### config.mk
export PLATFORM = ihp-sg13g2
export DESIGN_NAME = output_port_scheduler
export DESIGN_NICKNAME = d
export VERILOG_FILES = /design/src/rtl/output_port_scheduler_pkg.sv /design/src/rtl/output_port_scheduler_rr_arbiter.sv /design/src/rtl/output_port_scheduler.sv
export SDC_FILE = /design/constraint.sdc
export NUM_CORES = 1
export LEC_CHECK = 0
export BUFFER_PORTS_ARGS = -buffer_cell sg13g2_buf_2
export CAP_MARGIN = 20
export CORE_MARGIN = 24
export CORE_UTILIZATION = 55
export CTS_BUF_LIST = sg13g2_buf_4 sg13g2_buf_8 sg13g2_buf_16
export CTS_CLUSTER_DIAMETER = 30
export CTS_CLUSTER_SIZE = 8
export DETAILED_ROUTE_END_ITERATION = 8
export PLACE_DENSITY = 0.9
export SYNTH_ARGS = -nofsm -noshare
export SYNTH_HDL_FRONTEND = slang
export SYNTH_SLANG_ARGS = --single-unit
### constraint.sdc
create_clock -name clk -period 2.65 [get_ports clk]
set_clock_uncertainty 0.2 [all_clocks]
set_input_delay 0.53 -clock clk [delete_from_list [all_inputs] [get_ports clk]]
set_output_delay 0.53 -clock clk [all_outputs]
set_load 0.01 [all_outputs]
### src/rtl/output_port_scheduler_pkg.sv
// rtl/output_port_scheduler_pkg.sv - shared flit encodings and scheduler state type
package output_port_scheduler_pkg;

  localparam logic [2:0] FLIT_HEADER  = 3'b001;
  localparam logic [2:0] FLIT_PAYLOAD = 3'b010;
  localparam logic [2:0] FLIT_TAIL    = 3'b100;

  typedef enum logic {
    ST_IDLE   = 1'b0,
    ST_ACTIVE = 1'b1
  } sched_state_e;

endpackage

### src/rtl/output_port_scheduler_rr_arbiter.sv
// rtl/output_port_scheduler_rr_arbiter.sv - combinational round-robin pick, last served lowest priority
module rr_arbiter #(
  parameter int NUM_REQ = 5,
  parameter int IW      = 3
) (
  input  logic [NUM_REQ-1:0] request,
  input  logic [IW-1:0]      last_served,
  output logic [NUM_REQ-1:0] grant
);

  logic [IW-1:0] idx;

  // Walk from the lowest priority upward so the last hit (offset 1) wins.
  always_comb begin
    grant = '0;
    idx   = '0;
    for (int k = NUM_REQ; k >= 1; k--) begin
      idx = IW'((int'(last_served) + k) % NUM_REQ);
      if (request[idx]) begin
        grant = NUM_REQ'(1) << idx;
      end
    end
  end

endmodule

### src/rtl/output_port_scheduler.sv
// rtl/output_port_scheduler.sv - credit-based packet scheduler for one router output port
module output_port_scheduler
  import output_port_scheduler_pkg::*;
#(
  parameter int NUM_REQ = 5,
  parameter int CREDITS = 4
) (
  input  logic                 clk,
  input  logic                 rst,
  input  logic [NUM_REQ-1:0]   req,
  input  logic [3*NUM_REQ-1:0] flit_type,
  input  logic                 credit_in,
  output logic [NUM_REQ-1:0]   grant,
  output logic [NUM_REQ-1:0]   rd_en,
  output logic                 out_valid,
  output logic                 idle,
  output logic                 proto_err
);

  localparam int IW = (NUM_REQ > 1) ? $clog2(NUM_REQ) : 1;
  localparam int CW = $clog2(CREDITS + 1);

  sched_state_e          state;
  logic [IW-1:0]         last_served;
  logic [IW-1:0]         gidx;
  logic [CW-1:0]         credit;
  logic                  first_flit;
  logic [NUM_REQ-1:0]    hdr_mask;
  logic [NUM_REQ-1:0]    arb_grant;
  logic [2:0]            g_type;
  logic                  xfer;

  always_comb begin
    hdr_mask = '0;
    g_type   = '0;
    gidx     = '0;
    for (int i = 0; i < NUM_REQ; i++) begin
      hdr_mask[i] = (flit_type[3*i +: 3] == FLIT_HEADER);
      if (grant[i]) begin
        g_type = flit_type[3*i +: 3];
        gidx   = IW'(i);
      end
    end
  end

  rr_arbiter #(
    .NUM_REQ (NUM_REQ),
    .IW      (IW)
  ) u_rr_arbiter (
    .request     (req & hdr_mask),
    .last_served (last_served),
    .grant       (arb_grant)
  );

  assign xfer      = (state == ST_ACTIVE) && |(req & grant) && (credit != '0);
  assign rd_en     = xfer ? grant : '0;
  assign out_valid = xfer;
  assign idle      = (state == ST_IDLE);

  always_ff @(posedge clk or negedge rst) begin
    if (!rst) begin
      state       <= ST_IDLE;
      grant       <= '0;
      last_served <= IW'(NUM_REQ - 1);
      credit      <= CW'(CREDITS);
      first_flit  <= 1'b0;
      proto_err   <= 1'b0;
    end else begin
      case ({xfer, credit_in})
        2'b10: credit <= credit - CW'(1);
        2'b01: begin
          if (credit == CW'(CREDITS)) proto_err <= 1'b1;
          else                        credit    <= credit + CW'(1);
        end
        default: ;
      endcase

      case (state)
        ST_IDLE: begin
          if (|arb_grant) begin
            grant      <= arb_grant;
            first_flit <= 1'b1;
            state      <= ST_ACTIVE;
          end else if (|req) begin
            proto_err  <= 1'b1;
          end
        end
        ST_ACTIVE: begin
          // Only the packet's opening flit may be a HEADER.
          if (xfer) begin
            first_flit <= 1'b0;
            if (g_type == FLIT_TAIL) begin
              grant       <= '0;
              last_served <= gidx;
              state       <= ST_IDLE;
            end else if (g_type == FLIT_HEADER && !first_flit) begin
              proto_err   <= 1'b1;
            end
          end
        end
        default: ;
      endcase
    end
  end

endmodule

### ihp-sg13g2_excerpts/config.mk
# Excerpt of ihp-sg13g2/config.mk
# A value set with ?= is a default, which the design's own settings replace.
export DONT_USE_CELLS += \
sg13g2_lgcp_1 \
sg13g2_sighold \
sg13g2_slgcp_1 \
sg13g2_dfrbp_2
export IO_PLACER_V ?= Metal2
export IO_PLACER_H ?= Metal3
export CORE_MARGIN ?= 17.5
export PLACE_DENSITY ?= 0.65
export MIN_ROUTING_LAYER    ?= Metal2
export MAX_ROUTING_LAYER    ?= Metal5
### ihp-sg13g2_excerpts/tech.lef
# Excerpt of ihp-sg13g2/lef/sg13g2_tech.lef
LAYER Metal2
  TYPE ROUTING ;
  DIRECTION VERTICAL ;
  PITCH 0.48 ;
  WIDTH 0.20 ;
END Metal2
LAYER Metal3
  TYPE ROUTING ;
  DIRECTION HORIZONTAL ;
  PITCH 0.42 ;
  WIDTH 0.20 ;
END Metal3
LAYER Metal4
  TYPE ROUTING ;
  DIRECTION VERTICAL ;
  PITCH 0.48 ;
  WIDTH 0.20 ;
END Metal4
LAYER Metal5
  TYPE ROUTING ;
  DIRECTION HORIZONTAL ;
  PITCH 0.42 ;
  WIDTH 0.20 ;
END Metal5
# Excerpt of ihp-sg13g2/lef/sg13g2_stdcell.lef
SITE CoreSite
  CLASS CORE ;
  SIZE 0.48 BY 3.78 ;
END CoreSite
### ihp-sg13g2_excerpts/setRC.tcl
# Excerpt of ihp-sg13g2/setRC.tcl
# kohm/um and pF/um, for estimates until the routed wires are extracted.
set_layer_rc -layer Metal2 -resistance 2.53519E-03 -capacitance 1.69121E-04
set_layer_rc -layer Metal3 -resistance 1.54329E-03 -capacitance 1.82832E-04
set_layer_rc -layer Metal4 -resistance 6.31424E-04 -capacitance 1.66454E-04
set_layer_rc -layer Metal5 -resistance 6.84051E-04 -capacitance 8.57431E-05
set_wire_rc -signal -resistance 2.07259E-03 -capacitance 1.73072E-04
set_wire_rc -clock -resistance 2.48603E-03 -capacitance 1.44812E-04
### ihp-sg13g2_excerpts/cells.lib
/* Excerpt of the cell library that the flow read, with its values unchanged. It holds, for a
   selection of cell families, the type with the most total area after synthesis. Some cells of the
   worst setup path after synthesis are included. Some of that path's arcs have their delay table,
   with only the index points near the path's slews and loads. Where several tables fit an arc's
   edges, the slowest sets its delay; tables that set no delay on this path are left out. Other
   cells, attributes and tables are omitted. */
/* ihp-sg13g2/lib/sg13g2_stdcell_typ_1p20V_25C.lib */
library (sg13g2_stdcell_typ_1p20V_25C) {
  delay_model : table_lookup;
  capacitive_load_unit (1,pf);
  leakage_power_unit : "1pW";
  time_unit : "1ns";
  voltage_unit : "1V";
  input_threshold_pct_fall : 50;
  input_threshold_pct_rise : 50;
  nom_temperature : 25;
  nom_voltage : 1.2;
  output_threshold_pct_fall : 50;
  output_threshold_pct_rise : 50;
  slew_lower_threshold_pct_fall : 20;
  slew_lower_threshold_pct_rise : 20;
  slew_upper_threshold_pct_fall : 80;
  slew_upper_threshold_pct_rise : 80;
  operating_conditions (sg13g2_stdcell_typ_1p20V_25C) {
    process : 1;
    temperature : 25;
    voltage : 1.2;
  }
  lu_table_template (TIMING_DELAY_7x7ds1) {
    variable_1 : input_net_transition;
    variable_2 : total_output_net_capacitance;
  }
  cell (sg13g2_a21o_1) {
    area : 12.7008;
    pin (X) {
      direction : "output";
      function : "((A1*A2)+B1)";
      timing () {
        related_pin : "A2";
        timing_sense : positive_unate;
        timing_type : combinational;
        when : "!B1";
        cell_rise (TIMING_DELAY_7x7ds1) {
          index_1 ("0.0966, 0.174");
          index_2 ("0.001, 0.0234, 0.039");
          values ( \
            "0.117911, 0.188922, 0.232824", \
            "0.142171, 0.214277, 0.258252" \
          );
        }
      }
    }
    pin (A1) {
      direction : "input";
      capacitance : 0.00271758;
    }
    pin (A2) {
      direction : "input";
      capacitance : 0.00280734;
    }
    pin (B1) {
      direction : "input";
      capacitance : 0.00263163;
    }
  }
  cell (sg13g2_a21oi_1) {
    area : 9.072;
    cell_leakage_power : 114.477;
    pin (Y) {
      direction : "output";
      function : "!((A1*A2)+B1)";
    }
    pin (A1) {
      direction : "input";
      capacitance : 0.00301392;
    }
    pin (A2) {
      direction : "input";
      capacitance : 0.00304949;
    }
    pin (B1) {
      direction : "input";
      capacitance : 0.00287829;
    }
  }
  cell (sg13g2_and2_1) {
    area : 9.072;
    pin (X) {
      direction : "output";
      function : "(A*B)";
      timing () {
        related_pin : "A";
        timing_sense : positive_unate;
        timing_type : combinational;
        cell_fall (TIMING_DELAY_7x7ds1) {
          index_1 ("0.0186, 0.0966, 0.174");
          index_2 ("0.001, 0.0234, 0.039");
          values ( \
            "0.0563805, 0.112298, 0.147222", \
            "0.0899375, 0.147249, 0.182314", \
            "0.110853, 0.169767, 0.205039" \
          );
        }
      }
    }
    pin (A) {
      direction : "input";
      capacitance : 0.00254256;
    }
    pin (B) {
      direction : "input";
      capacitance : 0.00253612;
    }
  }
  cell (sg13g2_buf_2) {
    area : 9.072;
    pin (X) {
      direction : "output";
      function : "A";
      timing () {
        related_pin : "A";
        timing_sense : positive_unate;
        timing_type : combinational;
        cell_fall (TIMING_DELAY_7x7ds1) {
          index_1 ("0.0186, 0.0966");
          index_2 ("0.001, 0.0468, 0.078");
          values ( \
            "0.0610477, 0.122568, 0.157706", \
            "0.0973287, 0.160149, 0.195372" \
          );
        }
      }
    }
    pin (A) {
      direction : "input";
      capacitance : 0.00261926;
    }
  }
  cell (sg13g2_dfrbpq_1) {
    area : 48.9888;
    cell_leakage_power : 510.516;
    pin (Q) {
      direction : "output";
      function : "IQ";
    }
    pin (CLK) {
      direction : "input";
      capacitance : 0.00276968;
    }
    pin (D) {
      direction : "input";
      capacitance : 0.00141962;
    }
    pin (RESET_B) {
      direction : "input";
      capacitance : 0.00508666;
    }
    ff (IQ,IQN) {
      clear : "RESET_B'";
      clocked_on : "CLK";
      next_state : "D";
    }
  }
  cell (sg13g2_nand2_1) {
    area : 7.2576;
    pin (Y) {
      direction : "output";
      function : "!(A*B)";
      timing () {
        related_pin : "B";
        timing_sense : negative_unate;
        timing_type : combinational;
        cell_fall (TIMING_DELAY_7x7ds1) {
          index_1 ("0.174, 0.3294, 0.6408");
          index_2 ("0.001, 0.0234");
          values ( \
            "0.0739712, 0.196359", \
            "0.0923331, 0.247586", \
            "0.116725, 0.327295" \
          );
        }
      }
    }
    pin (A) {
      direction : "input";
      capacitance : 0.00288593;
    }
    pin (B) {
      direction : "input";
      capacitance : 0.00297812;
    }
  }
  cell (sg13g2_nand3_1) {
    area : 9.072;
    cell_leakage_power : 87.1848;
    pin (Y) {
      direction : "output";
      function : "!(A*B*C)";
    }
    pin (A) {
      direction : "input";
      capacitance : 0.00287977;
    }
    pin (B) {
      direction : "input";
      capacitance : 0.00300949;
    }
    pin (C) {
      direction : "input";
      capacitance : 0.00297917;
    }
  }
  cell (sg13g2_o21ai_1) {
    area : 9.072;
    cell_leakage_power : 126.64;
    pin (Y) {
      direction : "output";
      function : "!((A1+A2)*B1)";
    }
    pin (A1) {
      direction : "input";
      capacitance : 0.00337155;
    }
    pin (A2) {
      direction : "input";
      capacitance : 0.0033406;
    }
    pin (B1) {
      direction : "input";
      capacitance : 0.00320963;
    }
  }
}
==> Cells and area after synthesis, for the excerpt's cell types <==
{ "synth_cell_usage": {"columns": ["cell_type", "count", "total_area_um2"], "rows": [
  ["dfrbpq_1", 14, 685.8],
  ["o21ai_1", 25, 226.8],
  ["nand3_1", 22, 199.6],
  ["a21oi_1", 21, 190.5],
  ["nand2_1", 18, 130.6],
  ["and2_1", 10, 90.7],
  ["a21o_1", 7, 88.9],
  ["buf_2", 4, 36.3],
  ["other types (28)", 142, 1489.1],
  ["all cells", 263, 3138.4]
]} }

==> Cell delays on the worst setup path before layout <==
No wires, ideal clock.
{ "synth_path_start": {"kind": "input -> register", "input_arrival_ns": 0.5300} }
{ "synth_path_arcs": {"columns": ["cell_type", "arc", "edge_in_out", "input_transition_ns", "fanout", "output_load_pF", "cell_delay_ns"], "rows": [
  ["nor2b_1", "B_N->Y", "rise->rise", 0.0000, 6, 0.0179, 0.1627],
  ["a21o_1", "A2->X", "rise->rise", 0.1631, 1, 0.0058, 0.1540],
  ["a21oi_2", "A1->Y", "rise->fall", 0.0422, 3, 0.0083, 0.0608],
  ["or3_1", "A->X", "fall->fall", 0.0547, 1, 0.0026, 0.1508],
  ["buf_2", "A->X", "fall->fall", 0.0332, 7, 0.0193, 0.0925],
  ["and2_1", "A->X", "fall->fall", 0.0426, 2, 0.0059, 0.0791],
  ["a221oi_1", "A1->Y", "fall->rise", 0.0311, 3, 0.0095, 0.1879],
  ["nand2_1", "B->Y", "rise->fall", 0.1871, 1, 0.0023, 0.0827],
  ["or4_1", "D->X", "fall->fall", 0.0489, 4, 0.0127, 0.1963],
  ["o21ai_1", "A1->Y", "fall->rise", 0.0732, 1, 0.0014, 0.0897]
]} }
{ "synth_capture": {"t_arrival_ns": 1.7865, "t_required_ns": 2.3227, "path_slack_ns": 0.5362} }

==> summary.md <==
| Metric | Value |
|---|---|
| Global Route Usage Sum | `7.10%` |
| Critical Path Sink Type | `flip-flop` |
| Die area | `around 15000 µm²` |
| Die Y | `around 120 µm` |
| Routed WL per cell | `26.4 µm` |
| Share of post-route cells with drive strength above 1 | `roughly 16%` |
| TritonCTS clock tree | `built` |
| Max Root-Sink Buffers | `2` |
| Number of CTS-inserted buffers | `3` |
| LEAKAGE | `around 0.14 µW` |
| Post-Syn Area | `3140 µm²` |
| Via-to-Cell Ratio | `slightly above 7` |
| Net count, final | `330` |
| # Post-CTS Setup Buffers | `0` |
| Final Cycle Share | `89.3%` |
| Fin. Hold Viols | `0` |
| VDD IR max | `0.00296 V` |
| Register-to-Register Path Depth | `9` |
| Synthesized area per cell | `~12 µm²` |
| Startpoint Class | `input pin` |
| Clk root buf | `buf_4` |
| Final setup viols | `0` |
| Max-slew headroom at the worst pin | `between 80% and 90%` |
| Drt drc | `0` |
| Final instance area | `around 3500 µm²` |
| Global-route congestion overflow total | `0` |
| Reg2Reg Setup Slack | `around 340 ps` |
| Hold WS | `around 96 ps` |
| Critical Path RT | `roughly 2500 ps` |
| Worst r2r dst | `proto_err` |
| Critical R2R Launch | `last_served[0]` |
| Fin crit period | `2370 ps` |
| ANT nets after route | `0` |
| Hold Buf Count CTS | `0` |
| Setup TNS | `0 ps` |
| Total power | `1490 µW` |
| Fraction of the yosys area taken by sequential cells | `a little over a fifth` |
| CTS H-tree lvls | `1` |
| Routed WL | `8.04 mm` |
| Placed cell area | `3440 µm²` |
| HP Class | `reg -> reg` |
| Initial DRT Pass Iterations | `4` |
| Unrepaired setup endpoints after global routing | `no` |
| Largest net degree at the start of global routing | `9` |
| Placer Congestion | `roughly 0.57` |
| Slew Viols, Final | `0` |
| Clock Pin Slew Worst Setup and Hold Paths | `roughly 50 ps` |
| Cts repair resizes | `0` |
| CP Max Fanout | `8` |
| Vias in the first global route | `between 2000 and 2500` |
| WS Path Type | `in -> reg` |
| Distinct cells, synth | `36` |
| Port bufs | `35` |
| # IOs | `36` |
| Ys flop type | `dfrbpq_1` |
| Clk sinks | `14` |
| Initial antenna violation count | `0` |
| Fmax | `423 MHz` |
| CP arrival | `around 2200 ps` |
| Power Dens Cells | `~430 nW/µm²` |
| Vias | `about 2200` |
| HP Start | `first_flit` |
| Max cap viols | `0` |
| Core Footprint | `approximately 5400 µm²` |
| Hold-critical path depth | `2` |
| Yosys warnings | `1` |
| Synthesized instance count | `263` |
| DRT iter0 DRCs | `about 240` |
| Outcome | `completed` |
| Synthesized flop and latch total | `14` |
| Well Taps | `0` |
| Post-detail-place hpwl | `approximately 6.6 mm` |
| Starting Density | `about 58%` |
| First-pass GRT wire length | `~13 mm` |
| Clk Latency, worst-skew pair | `~180 ps` |
| Antenna diodes | `0` |
| Slew @ Worst Pin | `429 ps` |
| Area grow syn2layout | `10.9%` |
| Syn_nets | `286` |
| Max-fanout violation count | `0` |
| Hold endpoint | `first_flit` |
| Horiz. Die Dim | `124 µm` |
| # rows | `19` |
critical path: stages:
cell and delay (ps):
buf_2 70, nor2b_1 210, nand3_1 140, a21oi_1 140, o21ai_1 260, and2_1 150, a221oi_1 170, o21ai_1 170
or4_1 280, o21ai_1 100
state kept, by name, indices dropped and copies added, names as in the netlist:
name,count
credit,3
first_flit,1
grant,5
last_served,3
proto_err,1
state,1
synthesized netlist by cell type, drive strengths merged, types with 6 or more instances:
library cell | instances | area (µm²)
inv | 16 | 87.1
and2 | 11 | 102
nand2b | 9 | 92.5
nor3 | 7 | 63.5
nand3 | 22 | 200
buf | 15 | 156
a22oi | 13 | 141
a221oi | 10 | 145
dfrbpq | 14 | 686
nor4 | 7 | 87.1
nand4 | 6 | 65.3
nor2 | 21 | 156
o21ai | 25 | 227
a21o | 7 | 88.9
a21oi | 22 | 205
nand2 | 18 | 131
nor2b | 14 | 142
routing by layer:
| layer | global-route usage (%) | vias up | wire [µm] |
|---|---|---|---|
| Metal3 | 11.1 | 134 | 3540 |
| Metal2 | 17.9 | 995 | 3830 |
| Metal4 | 0.210 | 2 | 647 |
| Metal1 | - | 1054 | - |
| Metal5 | 0 | - | 24 |
logic make-up (layout without fill, tap and decap cells):
group / count (synthesis) / in the layout / synth area share, %
simple gates: 134 / 134 / 40.4
compound gates: 77 / 77 / 25.7
buf+inv: 31 / 73 / 7.75
flops: 14 / 14 / 21.9
mux: 4 / 4 / 2.95
xor+xnor: 3 / 3 / 1.39
through the flow:
step           util (%)  setup slack [ps]  cells
3_5_place_dp       63.5               145    302
6_report           64.3               285    305
3_3_place_gp       63.5               198    302
5_1_grt            64.3              99.7    305
4_1_cts            64.3               330    305
2_1_floorplan         -               536    263
final cells by class:
cell class	instances	area, µm²
timing repair buffer	54	455
multi-input combinational	218	2210
fill	301	1930
sequential	14	686
inverter	16	87.1
clock buffer	3	43.5
worst max-delay path by stage:
stage	startpoint	end	cells past startpoint
floorplan	req[2]	proto_err	10
global placement	req[3]	proto_err	10
detailed placement	req[2]	state	10
CTS	req[2]	state	10
global route	last_served[0]	first_flit	9
finish	req[2]	proto_err	10
cells in the final DEF, fill, tap and decap left out, types with 10 or more instances in the layout:
cell type / synthesis / final
nor2b_1: 10 / 10
a221oi_1: 10 / 10
o21ai_1: 25 / 25
nand2_1: 18 / 18
dfrbpq_1: 14 / 14
a21oi_1: 21 / 21
buf_1: 8 / 19
buf_2: 4 / 35
nor2_1: 20 / 20
a22oi_1: 13 / 13
inv_1: 16 / 16
and2_1: 10 / 10
nand3_1: 22 / 22
power breakdown:
group	switching [µW]	internal, µW
Combinational	549	367
Clock	41.0	41.8
Sequential	85.5	403
Power figures use the tool's default switching activity.
